[src/rtl/ins_refill_ctrl_if.sv]
// DDR-side channel of the instruction refill controller: burst request plus
// the DDR-to-IC FIFO pop interface.
interface ins_refill_ctrl_if #(
    parameter int unsigned DDR_ADDR_WIDTH = 28,
    parameter int unsigned ISA_WIDTH      = 30
);
    logic                      ins_read_req;
    logic [DDR_ADDR_WIDTH-1:0] ins_read_addr;
    logic [7:0]                ins_read_len;
    logic                      ins_reading;
    logic [ISA_WIDTH+8:0]      fifo_dout;
    logic                      fifo_empty;
    logic                      fifo_rd_en;

    modport master (
        output ins_read_req, ins_read_addr, ins_read_len, fifo_rd_en,
        input  ins_reading, fifo_dout, fifo_empty
    );

    modport slave (
        input  ins_read_req, ins_read_addr, ins_read_len, fifo_rd_en,
        output ins_reading, fifo_dout, fifo_empty
    );
endinterface

[src/rtl/ins_refill_ctrl.sv]
// Instruction-cache refill controller: one DDR burst request per miss, then
// drains {ins, cnt, valid} words from the DDR-to-IC FIFO into the cache RAM.
module ins_refill_ctrl #(
    parameter int unsigned DDR_ADDR_WIDTH  = 28,
    parameter int unsigned ISA_WIDTH       = 30,
    parameter int unsigned CACHE_AW        = 7,
    parameter int unsigned REFILL_LEN      = 72,
    parameter int unsigned TOTAL_ISA_DEPTH = 128,
    parameter int unsigned TIMEOUT         = 1024
) (
    input  logic                      clk,
    input  logic                      rst,
    input  logic                      miss_req,
    input  logic [DDR_ADDR_WIDTH-1:0] miss_addr,
    output logic                      refill_busy,
    output logic                      refill_done,
    output logic                      refill_err,
    output logic [DDR_ADDR_WIDTH-1:0] base_addr,
    ins_refill_ctrl_if.master         ddr,
    output logic                      cache_wr_en,
    output logic [CACHE_AW-1:0]       cache_wr_addr,
    output logic [ISA_WIDTH-1:0]      cache_wr_data
);
    localparam int unsigned LW = DDR_ADDR_WIDTH + 1;
    localparam int unsigned TW = $clog2(TIMEOUT + 1);
    localparam logic [LW-1:0] TOTAL_W  = LW'(TOTAL_ISA_DEPTH);
    localparam logic [LW-1:0] RLEN_W   = LW'(REFILL_LEN);
    localparam logic [TW-1:0] TMO_LAST = TW'(TIMEOUT - 1);

    typedef enum logic [2:0] {
        S_IDLE, S_REQ, S_DRAIN, S_DONE, S_ERR
    } state_t;

    state_t                    r_state, w_next;
    logic [DDR_ADDR_WIDTH-1:0] r_base;
    logic [7:0]                r_len;
    logic [7:0]                r_wr_cnt;
    logic [TW-1:0]             r_tmo;
    logic                      r_pending;
    logic                      r_wr_en;
    logic [CACHE_AW-1:0]       r_wr_addr;
    logic [ISA_WIDTH-1:0]      r_wr_data;

    logic [LW-1:0]             w_remain;
    logic [LW-1:0]             w_len_full;
    logic                      w_legal;
    logic                      w_rd_en;
    logic                      w_wr;
    logic                      w_valid;
    logic [7:0]                w_cnt;
    logic [ISA_WIDTH-1:0]      w_ins;

    // Length is clipped at the end of DDR instruction space, computed one bit wider.
    assign w_remain   = TOTAL_W - {1'b0, miss_addr};
    assign w_legal    = {1'b0, miss_addr} < TOTAL_W;
    assign w_len_full = (w_remain < RLEN_W) ? w_remain : RLEN_W;

    assign w_valid = ddr.fifo_dout[0];
    assign w_cnt   = ddr.fifo_dout[8:1];
    assign w_ins   = ddr.fifo_dout[ISA_WIDTH+8:9];

    always_comb begin
        w_next  = r_state;
        w_rd_en = 1'b0;
        w_wr    = 1'b0;
        case (r_state)
            S_IDLE: begin
                if (miss_req) w_next = w_legal ? S_REQ : S_ERR;
            end
            S_REQ: begin
                if (ddr.ins_reading)        w_next = S_DRAIN;
                else if (r_tmo == TMO_LAST) w_next = S_ERR;
            end
            S_DRAIN: begin
                // At most one pop in flight; its data is judged the following cycle.
                w_rd_en = !ddr.fifo_empty && !r_pending && (r_wr_cnt < r_len);
                w_wr    = r_pending && w_valid && (w_cnt < r_len);
                if (r_wr_cnt == r_len)                           w_next = S_DONE;
                else if (r_pending && w_valid && w_cnt >= r_len) w_next = S_ERR;
                else if (!w_wr && r_tmo == TMO_LAST)             w_next = S_ERR;
            end
            S_DONE:  w_next = S_IDLE;
            S_ERR:   w_next = S_IDLE;
            default: w_next = S_IDLE;
        endcase
    end

    always_ff @(posedge clk) begin
        if (rst) begin
            r_state   <= S_IDLE;
            r_base    <= '0;
            r_len     <= '0;
            r_wr_cnt  <= '0;
            r_tmo     <= '0;
            r_pending <= 1'b0;
            r_wr_en   <= 1'b0;
            r_wr_addr <= '0;
            r_wr_data <= '0;
        end else begin
            r_state   <= w_next;
            r_pending <= w_rd_en;
            r_wr_en   <= w_wr;
            if (r_state == S_IDLE && miss_req && w_legal) begin
                r_base <= miss_addr;
                r_len  <= w_len_full[7:0];
            end
            if (r_state == S_IDLE) r_wr_cnt <= '0;
            else if (w_wr)         r_wr_cnt <= r_wr_cnt + 8'd1;
            if (w_wr) begin
                r_wr_addr <= w_cnt[CACHE_AW-1:0];
                r_wr_data <= w_ins;
            end
            // Timer restarts on every state entry and every accepted word.
            if (w_next != r_state || w_wr || !(r_state inside {S_REQ, S_DRAIN}))
                r_tmo <= '0;
            else
                r_tmo <= r_tmo + 1'b1;
        end
    end

    assign refill_busy       = (r_state != S_IDLE);
    assign refill_done       = (r_state == S_DONE);
    assign refill_err        = (r_state == S_ERR);
    assign base_addr         = r_base;
    assign ddr.ins_read_req  = (r_state == S_REQ);
    assign ddr.ins_read_addr = r_base;
    assign ddr.ins_read_len  = r_len;
    assign ddr.fifo_rd_en    = w_rd_en;
    assign cache_wr_en       = r_wr_en;
    assign cache_wr_addr     = r_wr_addr;
    assign cache_wr_data     = r_wr_data;
endmodule
[src/flat_wrapper.sv]
// flat-port wrapper written by rule: the top's interface ports become plain ports
module ins_refill_ctrl_flat 
#(
    parameter int unsigned DDR_ADDR_WIDTH  = 28,
    parameter int unsigned ISA_WIDTH       = 30,
    parameter int unsigned CACHE_AW        = 7,
    parameter int unsigned REFILL_LEN      = 72,
    parameter int unsigned TOTAL_ISA_DEPTH = 128,
    parameter int unsigned TIMEOUT         = 1024
)
  (clk, rst, miss_req, miss_addr, refill_busy, refill_done, refill_err, base_addr, cache_wr_en, cache_wr_addr, cache_wr_data, ddr_ins_read_req, ddr_ins_read_addr, ddr_ins_read_len, ddr_fifo_rd_en, ddr_ins_reading, ddr_fifo_dout, ddr_fifo_empty);
  ins_refill_ctrl_if #(.DDR_ADDR_WIDTH(DDR_ADDR_WIDTH), .ISA_WIDTH(ISA_WIDTH)) ddr_i ();
  input  logic clk;
  input  logic rst;
  input  logic miss_req;
  input  logic [DDR_ADDR_WIDTH-1:0] miss_addr;
  output logic refill_busy;
  output logic refill_done;
  output logic refill_err;
  output logic [DDR_ADDR_WIDTH-1:0] base_addr;
  output logic cache_wr_en;
  output logic [CACHE_AW-1:0] cache_wr_addr;
  output logic [ISA_WIDTH-1:0] cache_wr_data;
  output wire logic [$bits(ddr_i.ins_read_req)-1:0] ddr_ins_read_req;
  output wire logic [$bits(ddr_i.ins_read_addr)-1:0] ddr_ins_read_addr;
  output wire logic [$bits(ddr_i.ins_read_len)-1:0] ddr_ins_read_len;
  output wire logic [$bits(ddr_i.fifo_rd_en)-1:0] ddr_fifo_rd_en;
  input wire logic [$bits(ddr_i.ins_reading)-1:0] ddr_ins_reading;
  input wire logic [$bits(ddr_i.fifo_dout)-1:0] ddr_fifo_dout;
  input wire logic [$bits(ddr_i.fifo_empty)-1:0] ddr_fifo_empty;
  assign ddr_ins_read_req = ddr_i.ins_read_req;
  assign ddr_ins_read_addr = ddr_i.ins_read_addr;
  assign ddr_ins_read_len = ddr_i.ins_read_len;
  assign ddr_fifo_rd_en = ddr_i.fifo_rd_en;
  assign ddr_i.ins_reading = ddr_ins_reading;
  assign ddr_i.fifo_dout = ddr_fifo_dout;
  assign ddr_i.fifo_empty = ddr_fifo_empty;
  ins_refill_ctrl #(.DDR_ADDR_WIDTH(DDR_ADDR_WIDTH), .ISA_WIDTH(ISA_WIDTH), .CACHE_AW(CACHE_AW), .REFILL_LEN(REFILL_LEN), .TOTAL_ISA_DEPTH(TOTAL_ISA_DEPTH), .TIMEOUT(TIMEOUT)) u_core (.clk(clk), .rst(rst), .miss_req(miss_req), .miss_addr(miss_addr), .refill_busy(refill_busy), .refill_done(refill_done), .refill_err(refill_err), .base_addr(base_addr), .ddr(ddr_i), .cache_wr_en(cache_wr_en), .cache_wr_addr(cache_wr_addr), .cache_wr_data(cache_wr_data));
endmodule
[config.mk]
export PLATFORM = ihp-sg13g2
export DESIGN_NAME = ins_refill_ctrl_flat
export DESIGN_NICKNAME = d
export VERILOG_FILES = /design/src/rtl/ins_refill_ctrl_if.sv /design/src/rtl/ins_refill_ctrl.sv /design/src/flat_wrapper.sv
export SDC_FILE = /design/constraint.sdc
export NUM_CORES = 1
export LEC_CHECK = 0
export BUFFER_PORTS_ARGS = -buffer_cell sg13g2_buf_4
export CORE_MARGIN = 20
export CORE_UTILIZATION = 35
export DETAILED_ROUTE_END_ITERATION = 10
export GPL_TIMING_DRIVEN = 1
export HOLD_SLACK_MARGIN = 0.02
export PLACE_DENSITY_LB_ADDON = 0.05
export SYNTH_ARGS = -nofsm -noshare
export SYNTH_HDL_FRONTEND = slang
export SYNTH_SLANG_ARGS = --single-unit
[constraint.sdc]
create_clock -name clk -period 3.1 [get_ports clk]
set_clock_uncertainty 0.1 [all_clocks]
set_input_delay 0.62 -clock clk [delete_from_list [all_inputs] [get_ports clk]]
set_output_delay 0.62 -clock clk [all_outputs]
set_load 0.05 [all_outputs]
==> implementation parameters, run 1 <==
Parameter                              Value

Status
  Failing checks    max-fanout violations
  Outcome    complete, but fails checks

Layout
  Fraction of layout instances using a drive strength above 1    0.261
  Count of inserted antenna diode cells    0
  Most frequent cells in the layout    177 x buf_4, 96 x dfrbpq_1, 96 x tiehi, 81 x nor2b_1, 36 x mux2_1
  Area overhead of the layout relative to synthesis    37.1%
  Area used by multi-input combinational logic    3740 um2
  Combined flip-flop and latch cell area    4700 um2
  Most common cell after layout, fill and taps aside    buf_4
  Finished Layout Cells    794
  Layout Cell Area excl Fill    12800 um2
  Fill cell count    1501
  # nets final    868

Run
  Max-capacitance violation count    0

Critical path
  Endpoint arrival time on the critical path    1.39 ns
  Path type of the worst setup path    register to primary output
  CP Capture Type    primary output
  Critical path required time    2.38 ns
  Largest fanout on the critical path    7
  Kind of launch point of the worst setup path    register

Floorplan
  Core ar.    25800 um2
  Initial standard-cell utilization of the core    0.361
  Area of the die    41300 um2
  Tapcell Cnt    0
  Number of top-level pins    179
  Width of the chip    203 um
  Height of the chip    203 um
  Site row count    42

Timing
  Final count of hold timing violations    0
  Number of pins with negative max-slew slack in the final report    0
  Final setup violation count    0
  Slew at the pin closest to its max-slew limit    0.363 ns
  Hold WS    0.192 ns
  Period minus WS final    2.11 ns
  Total negative slack    0 ns
  Number of max-fanout violations in the final report    1
  Worst slew slack as a fraction of its limit    0.855
  RSZ-0062 raised after global routing    false
  Share of the clock period used by the worst path    0.680
  Fmax    475 MHz

Yosys
  Sequential element share of the synthesized area    0.504
  Register bit total from synthesis    96
  Cell area after synthesis    9340 um2
  Yosys synthesis warning count    1
  Syn Inst Count    539
  Primary flip-flop cell chosen by synthesis mapping    dfrbpq_1
  Distinct cells, synth    34
  Post-synthesis average cell area    17.3 um2

Clocking
  Clock transition at the registers of the reported paths    0.03 ns
  CTS tree    done
  CTS HTree Levels    4
  Number of buffers on the longest clock path    2
  Worst-skew pair later-pin latency    0.30 ns
  Clk sink count    96
  Number of instances resized during post-cts repair    0
  Post-CTS Hold Buffers    0
  Cts bufs inserted    17
  Clock root buffer    buf_8
  Number of setup buffers added after CTS    0

Global routing
  Wire length of the first global-routing pass    30700 um
  Number of antenna violations at the first check in global routing    0
  Pin count of the biggest net entering global routing    17
  Total global routing overflow    0
  Global-route total usage across every layer    0.0661
  Via count of the first global-routing pass    4422

Placed design
  Number of placed instances, taps included    777
  Detail Placement HPWL    16900 um
  GPL Wtd Cong    0.608
  PortBufs    177
  Post-Place Cell Area    12100 um2

Route
  Detailed-routed wire length on Metal3    10000 um
  Final wirelength    20200 um
  Remaining antenna violation count    0
  Routed wirelength normalized by instance count    25.4 um
  Via-per-instance ratio    5.06
  DRC violation total after the first TritonRoute iteration    127
  Routed via count    4015
  Amount of wire on Metal4 after detailed routing    90 um
  Metal2 Routed Length    10100 um
  Residual DRC count    0
  DR pass1 iterations    6

Pwr
  Leak    905 nW
  Worst vdd rail ir drop    0.00362 V
  Power density relative to cell area    229 nW/um2
  PnR Total Power    2.94 mW

Hold path
  Hold Crit Class    register to register
sequential cells by signal (all words and copies together), names as in the netlist:
name                     cells
u_core.r_wr_cnt              8
u_core.ddr.ins_read_len      7
u_core.cache_wr_addr         7
u_core.cache_wr_data        30
u_core.r_pending             1
u_core.r_state               3
u_core.r_tmo                11
u_core.base_addr            28
u_core.cache_wr_en           1
kinds of logic (layout without fill, tap and decap cells):
| group | count (synthesis) | after routing | share of synthesized area |
|---|---|---|---|
| simple gates | 251 | 251 | 0.250 |
| flops | 96 | 96 | 0.504 |
| buf+inv | 84 | 244 | 0.0935 |
| compound gates | 53 | 53 | 0.0552 |
| mux | 36 | 36 | 0.0700 |
| xor+xnor | 17 | 17 | 0.0264 |
| other cells | 2 | 97 | 0.00155 |
synthesized netlist by cell type, types with 12 or more instances:
cell	instances	share of area
a21oi_1	17	0.017
and2_1	26	0.025
buf_1	43	0.033
dfrbpq_1	96	0.50
inv_1	19	0.011
mux2_1	36	0.070
nand2_1	35	0.027
nand2b_1	12	0.012
nor2_1	24	0.019
nor2b_1	81	0.079
nor3_1	22	0.021
o21ai_1	26	0.025
xnor2_1	14	0.022
critical path, cell delays in order (launching register included):
cell,delay [ns]
dfrbpq_1,0.25
nor2b_1,0.18
nand2_1,0.12
or3_1,0.15
or4_1,0.17
nor2_1,0.07
buf_4,0.14
per-layer routing:
metal   share of wire  vias up  track usage
Metal1              -     2252            -
Metal5              0        -            0
Metal3           0.50       23        0.119
Metal4         0.0045        0            0
Metal2           0.50     1740        0.149
final timing paths:
path,start,endpoint,slack (ns),cells past startpoint
worst max register to register,u_core.ddr.ins_read_len[3]$_SDFFE_PP0P_,u_core.cache_wr_data[25]$_SDFFE_PP0P_,1.16,8
worst min-delay path,u_core.base_addr[27]$_SDFFE_PP0P_,u_core.base_addr[27]$_SDFFE_PP0P_,0.19,1
worst max-delay path,u_core.r_state[1]$_SDFF_PP0_,ddr_fifo_rd_en,0.99,6
worst min register to register,u_core.base_addr[27]$_SDFFE_PP0P_,u_core.base_addr[27]$_SDFFE_PP0P_,0.19,1
area by class of cell:
cell class | instances | area share
multi-input combinational | 357 | 0.293
sequential | 96 | 0.367
clock buffer | 17 | 0.0585
inverter | 19 | 0.00808
timing repair buffer | 208 | 0.218
tie | 97 | 0.0550
stage by stage:
step | setup WS (ns) | util
final | 0.993 | 0.496
after global routing | 0.873 | 0.496
after CTS | 0.971 | 0.496
after detailed placement | 0.807 | 0.466
after global placement | 0.837 | 0.466
after floorplan | 1.13 | -
power by group:
part | internal, mW | switching [mW]
clock network | 0.772 | 0.364
registers | 1.68 | 0.000440
logic | 0.0631 | 0.0572
Note: power is estimated with default switching activity, not from simulation.
==> run 2, diff against run 1 <==
==> constraint.sdc (replaced) <==
create_clock -name clk -period 1.8 [get_ports clk]
set_clock_uncertainty 0.1 [all_clocks]
set_input_delay 0.36 -clock clk [delete_from_list [all_inputs] [get_ports clk]]
set_output_delay 0.36 -clock clk [all_outputs]
set_load 0.05 [all_outputs]
==> implementation parameters, run 2 (synthesis results as in run 1) <==
Parameter                              Value

Route
  DR pass1 iterations    4 (was 6)
  Final wirelength    20900 um (was 20200 um)
  Routed via count    4203 (was 4015)
  DRC violation total after the first TritonRoute iteration    109 (was 127)
  Residual DRC count    0 (unchanged)
  Routed wirelength normalized by instance count    25.0 um (was 25.4 um)
  Remaining antenna violation count    0 (unchanged)
  Via-per-instance ratio    5.03 (was 5.06)

Clocking
  Clock root buffer    buf_8 (unchanged)
  Clk sink count    96 (unchanged)
  Worst-skew pair later-pin latency    0.30 ns (about the same)
  Number of buffers on the longest clock path    2 (unchanged)
  CTS HTree Levels    4 (unchanged)
  CTS tree    done (unchanged)
  Cts bufs inserted    17 (unchanged)
  Clock transition at the registers of the reported paths    0.03 ns (about the same)

Run
  Max-capacitance violation count    0 (unchanged)

Status
  Outcome    complete, but fails checks (unchanged)
  Failing checks    max-fanout violations (unchanged)

Placed design
  PortBufs    177 (unchanged)
  Detail Placement HPWL    17300 um (was 16900 um)
  GPL Wtd Cong    0.607 (was 0.608)
  Worst setup slack after placement    0.00186 ns (was 0.807 ns)
  Post-Place Cell Area    12200 um2 (was 12100 um2)

Critical path
  Crit path max-delay cell type    dfrbpq_2 (was dfrbpq_1)
  Register-to-register setup slack    0.14 ns (was 1.16 ns)
  Biggest cell delay along the critical path    0.20 ns (was 0.25 ns)
  Endpoint arrival time on the critical path    1.26 ns (was 1.39 ns)
  Reg2Reg Capture Point    u_core.r_tmo[3]$_SDFF_PP0_ (was u_core.cache_wr_data[25]$_SDFFE_PP0P_)
  Critical path required time    1.34 ns (was 2.38 ns)
  Most used cell, CP    buf_8
  Kind of launch point of the worst setup path    register (unchanged)
  Path type of the worst setup path    register to primary output (unchanged)
  Largest delay contributor family on the critical path    compound AO/OA/AOI/OAI gates (was simple AND/OR/NAND/NOR gates)
  Launching point of the worst reg2reg path    u_core.ddr.ins_read_len[6]$_SDFFE_PP0P_ (was u_core.ddr.ins_read_len[3]$_SDFFE_PP0P_)
  Worst path bufs/invs    2 (was 1)
  Count of cells along the worst register-to-register path    10 (was 8)
  Critical-path cell list    buf_8 > nor2b_2 > nor4_2 > a21oi_2 > a21o_1 > a22oi_1 > nor2_2 > buf_8 (was nor2b_1 > nand2_1 > or3_1 > or4_1 > nor2_1 > buf_4)
  Largest fanout on the critical path    3 (was 7)
  CP Capture Type    primary output (unchanged)

Timing
  Total negative slack    0 ns (unchanged)
  Number of max-fanout violations in the final report    1 (unchanged)
  Slew at the pin closest to its max-slew limit    0.335 ns (was 0.363 ns)
  Final count of hold timing violations    0 (unchanged)
  Share of the clock period used by the worst path    0.956
  Minimum setup slack in the final design    0.0785 ns (was 0.993 ns)
  Period minus WS final    1.72 ns
  Hold WS    0.131 ns (was 0.192 ns)
  Worst slew slack as a fraction of its limit    0.867 (was 0.855)
  Fmax    581 MHz
  Final setup violation count    0 (unchanged)
  Number of pins with negative max-slew slack in the final report    0 (unchanged)

Global routing
  Via count of the first global-routing pass    4541 (was 4422)
  Total global routing overflow    0 (unchanged)
  Global-route total usage across every layer    0.0682 (was 0.0661)
  Number of antenna violations at the first check in global routing    0 (unchanged)
  Wire length of the first global-routing pass    31700 um (was 30700 um)
  Pin count of the biggest net entering global routing    17 (unchanged)

Layout
  Count of inserted antenna diode cells    0 (unchanged)
  # nets final    910 (was 868)
  Area overhead of the layout relative to synthesis    41.8% (was 37.1%)
  Final design utilization    0.513 (was 0.496)
  Largest register FFs    30 (unchanged)
  Fraction of layout instances using a drive strength above 1    0.283 (was 0.261)
  Most frequent cells in the layout    177 x buf_4, 96 x tiehi, 84 x dfrbpq_1, 77 x nor2b_1, 62 x buf_1 (was 177 x buf_4, 96 x dfrbpq_1, 96 x tiehi, 81 x nor2b_1, 36 x mux2_1)
  Most common cell after layout, fill and taps aside    buf_4 (unchanged)
  Fill cell count    1488 (was 1501)
  Layout Cell Area excl Fill    13200 um2 (was 12800 um2)

Hold path
  Hold Crit Class    primary input to register (was register to register)
  Destination of the worst hold path    u_core.r_state[0]$_SDFF_PP0_ (was u_core.base_addr[27]$_SDFFE_PP0P_)
  Startpoint of the worst hold path    rst (was u_core.base_addr[27]$_SDFFE_PP0P_)
  Number of cells traversed by the worst hold path    2 (was 1)

Floorplan
  Width of the chip    203 um (unchanged)
  Number of top-level pins    179 (unchanged)
  Area of the die    41300 um2 (unchanged)
  Site row count    42 (unchanged)
  Core ar.    25800 um2 (unchanged)
  Height of the chip    203 um (unchanged)
  Initial standard-cell utilization of the core    0.361 (unchanged)
  Tapcell Cnt    0 (unchanged)

Pwr
  Power density relative to cell area    381 nW/um2 (was 229 nW/um2)
  Leak    883 nW (was 905 nW)
  Worst vdd rail ir drop    0.0104 V (was 0.00362 V)
-- run 2: cell types whose count changed in the layout (fill, tap and decap cells not counted), sizes merged --
cell	before	now
buf	225	267
-- run 2: metrics by stage --
stage	power [mW]	cells
2_1_floorplan	3.01	634
3_3_place_gp	3.12	793
3_5_place_dp	3.12	793
4_1_cts	5.10	811
5_1_grt	5.21	836
6_report	5.05	836
-- run 2: worst max-delay path by stage --
stage	slack (ns)	endpoint	cells after the start	start
2_1_floorplan	0.14	ddr_fifo_rd_en	7	u_core.ddr.ins_read_len[3]$_SDFFE_PP0P_
3_3_place_gp	0.02	u_core.cache_wr_data[7]$_SDFFE_PP0P_	9	ddr_fifo_dout[3]
3_5_place_dp	0.002	u_core.r_wr_cnt[5]$_SDFFE_PP0P_	10	ddr_fifo_dout[3]
4_1_cts	0.002	ddr_fifo_rd_en	8	u_core.ddr.ins_read_len[3]$_SDFFE_PP0P_
5_1_grt	-0.02	ddr_fifo_rd_en	6	u_core.r_wr_cnt[3]$_SDFFE_PP0P_
6_report	0.08	ddr_fifo_rd_en	8	u_core.ddr.ins_read_len[3]$_SDFFE_PP0P_
-- run 2: metal layers --
metal | vias up | global-route usage | routed length (um)
Metal1 | 2332 | - | -
Metal2 | 1831 | 0.158 | 10500
Metal3 | 40 | 0.119 | 10100
Metal4 | 0 | 0 | 241
Metal5 | - | 0 | 0
-- run 2: power breakdown --
part	switching (mW)	internal, mW	total [mW]
sequential	0.000729	2.89	2.89
combinational	0.0996	0.111	0.211
clock	0.619	1.33	1.95
-- run 2: repair_timing --
action | CTS | global route
resized for setup | 9 | 14
hold buffers | 0 | 0
pin swaps | 4 | 10
cloned | 0 | 0
endpoints found under the setup margin | 1 | 1
setup buffers | 1 | 25
-- run 2: cell type report --
type                       count  area [um2]  share of cell area
tie                           97         704              0.0532
multi-input combinational    357        3780               0.286
clock buffer                  17         749              0.0566
sequential                    96        4720               0.357
inverter                      19         103             0.00781
timing repair buffer         250        3180               0.240
==> run 3, diff against run 2 <==
==> constraint.sdc (replaced) <==
create_clock -name clk -period 1.8 [get_ports clk]
set_clock_uncertainty 0.1 [all_clocks]
set_input_delay 0.09 -clock clk [delete_from_list [all_inputs] [get_ports clk]]
set_output_delay 0.09 -clock clk [all_outputs]
set_load 0.05 [all_outputs]
==> implementation parameters, run 3 (synthesis results as in run 1) <==
Parameter                              Value

Floorplan
  Area of the die    41300 um2 (unchanged)
  Site row count    42 (unchanged)
  Height of the chip    203 um (unchanged)
  Width of the chip    203 um (unchanged)
  Tapcell Cnt    0 (unchanged)
  Initial standard-cell utilization of the core    0.361 (unchanged)
  Core ar.    25800 um2 (unchanged)
  Number of top-level pins    179 (unchanged)

Placed design
  Number of placed instances, taps included    792 (was 793)
  Detail Placement HPWL    17500 um (was 17300 um)
  Worst setup slack after placement    0.111 ns (was 0.00186 ns)
  Post-Place Cell Area    12200 um2 (about the same)
  GPL Wtd Cong    0.618 (was 0.607)
  PortBufs    177 (unchanged)

Timing
  Final count of hold timing violations    0 (unchanged)
  Share of the clock period used by the worst path    0.944 (was 0.956)
  Period minus WS final    1.70 ns (was 1.72 ns)
  Hold WS    0.0737 ns (was 0.131 ns)
  Final setup violation count    0 (unchanged)
  Minimum setup slack in the final design    0.101 ns (was 0.0785 ns)
  Fmax    589 MHz (was 581 MHz)
  Slew at the pin closest to its max-slew limit    0.268 ns (was 0.335 ns)
  Worst slew slack as a fraction of its limit    0.893 (was 0.867)
  Total negative slack    0 ns (unchanged)
  Number of pins with negative max-slew slack in the final report    0 (unchanged)
  Number of max-fanout violations in the final report    1 (unchanged)
  RSZ-0062 raised after global routing    false

Pwr
  Fraction of power consumed by the clock network    0.382 (was 0.386)
  Power density relative to cell area    372 nW/um2 (was 381 nW/um2)
  Leak    860 nW (was 883 nW)
  Internal Dissipation    4.39 mW (was 4.33 mW)
  Worst vdd rail ir drop    0.00834 V (was 0.0104 V)
  Switching Power    0.748 mW (was 0.719 mW)
  Part of the power in registers    0.563 (was 0.572)
  Combinational power share    0.055 (was 0.042)
  Switching Fraction    0.146 (was 0.142)
  PnR Total Power    5.14 mW (was 5.05 mW)

Route
  DR pass1 iterations    4 (unchanged)
  Final wirelength    21500 um (was 20900 um)
  DRC violation total after the first TritonRoute iteration    155 (was 109)
  Routed wirelength normalized by instance count    25.0 um (about the same)
  Remaining antenna violation count    0 (unchanged)
  Via-per-instance ratio    4.98 (was 5.03)
  Routed via count    4289 (was 4203)
  Residual DRC count    0 (unchanged)

Critical path
  Endpoint arrival time on the critical path    1.78 ns (was 1.26 ns)
  Kind of launch point of the worst setup path    primary input (was register)
  Path type of the worst setup path    primary input to register (was register to primary output)
  CP Capture Type    register (was primary output)
  Largest fanout on the critical path    6 (was 3)
  Critical path required time    1.88 ns (was 1.34 ns)

Clocking
  Clock transition at the registers of the reported paths    0.03 ns (about the same)
  Cts bufs inserted    17 (unchanged)
  Clk sink count    96 (unchanged)
  Worst-skew pair later-pin latency    0.30 ns (about the same)
  CTS tree    done (unchanged)
  Number of buffers on the longest clock path    2 (unchanged)
  Clock root buffer    buf_8 (unchanged)
  CTS HTree Levels    4 (unchanged)

Layout
  Finished Layout Cells    862 (was 836)
  Fraction of layout instances using a drive strength above 1    0.249 (was 0.283)
  Area overhead of the layout relative to synthesis    47.8% (was 41.8%)
  # nets final    936 (was 910)
  Final design utilization    0.534 (was 0.513)
  Fill cell count    1453 (was 1488)
  Most common cell after layout, fill and taps aside    buf_4 (unchanged)
  Layout Cell Area excl Fill    13800 um2 (was 13200 um2)
  Combined flip-flop and latch cell area    4700 um2 (was 4720 um2)
  Most frequent cells in the layout    178 x buf_4, 96 x tiehi, 95 x dfrbpq_1, 80 x nor2b_1, 50 x dlygate4sd3_1 (was 177 x buf_4, 96 x tiehi, 84 x dfrbpq_1, 77 x nor2b_1, 62 x buf_1)
  Largest register FFs    30 (unchanged)
  Area used by multi-input combinational logic    3750 um2 (was 3780 um2)
  Count of inserted antenna diode cells    0 (unchanged)

Run
  Max-capacitance violation count    0 (unchanged)

Global routing
  Via count of the first global-routing pass    4732 (was 4541)
  Number of antenna violations at the first check in global routing    0 (unchanged)
  Pin count of the biggest net entering global routing    17 (unchanged)
  Wire length of the first global-routing pass    32500 um (was 31700 um)
  Global-route total usage across every layer    0.0699 (was 0.0682)
  Total global routing overflow    0 (unchanged)

Hold path
  Hold Crit Class    primary input to register (unchanged)

Status
  Failing checks    max-fanout violations (unchanged)
  Outcome    complete, but fails checks (unchanged)
run 3: changes by cell type in the layout (fill, tap and decap cells not counted), sizes merged:
cell and delta:
buf -24, dlygate4sd3 +50
run 3: path summary, 6_finish.rpt:
| kind | start | to | slack, ns | depth (start not counted) |
|---|---|---|---|---|
| min | ddr_fifo_dout[0] | u_core.r_state[2]$_SDFF_PP0_ | 0.07 | 5 |
| max | miss_addr[0] | u_core.ddr.ins_read_len[0]$_SDFFE_PP0P_ | 0.10 | 9 |
| min reg2reg | u_core.base_addr[20]$_SDFFE_PP0P_ | u_core.base_addr[20]$_SDFFE_PP0P_ | 0.19 | 1 |
| max reg2reg | u_core.r_state[0]$_SDFF_PP0_ | u_core.ddr.ins_read_len[0]$_SDFFE_PP0P_ | 0.13 | 8 |
run 3: timing repair:
item,in CTS,in global routing
hold buffers,50,0
endpoints found under the hold margin,56,0
gates resized for setup,0,5
setup endpoints to repair,0,14
setup buffers,0,3
run 3: area by class of cell:
cell class | instances | share of cell area
Timing Repair Buffer | 276 | 0.274
Sequential cell | 96 | 0.341
Inverter | 19 | 0.00749
Clock buffer | 17 | 0.0543
Multi-Input combinational cell | 357 | 0.272
Tie cell | 97 | 0.0510
run 3: routing by layer:
layer,track usage,wire [um],up-vias
Metal1,-,-,2384
Metal2,0.160,10800,1865
Metal3,0.123,10500,40
Metal4,0.000531,256,0
Metal5,0,0,-
run 3: power by group through the flow:
stage	Combinational [mW]	Sequential [mW]	Clock, mW
2_1_floorplan	0.0979	2.92	0
3_3_place_gp	0.209	2.92	0
3_5_place_dp	0.211	2.92	0
4_1_cts	0.280	2.89	2.02
5_1_grt	0.307	2.89	2.09
6_report	0.282	2.89	1.96
run 3: worst max-delay path, stage by stage:
cell	delay, ns
dlygate4sd3_1	0.37
buf_4	0.10
or4_1	0.25
nor3_2	0.14
a22oi_1	0.17
nor2_2	0.07
nand3_1	0.12
o21ai_1	0.10
dlygate4sd3_1	0.38
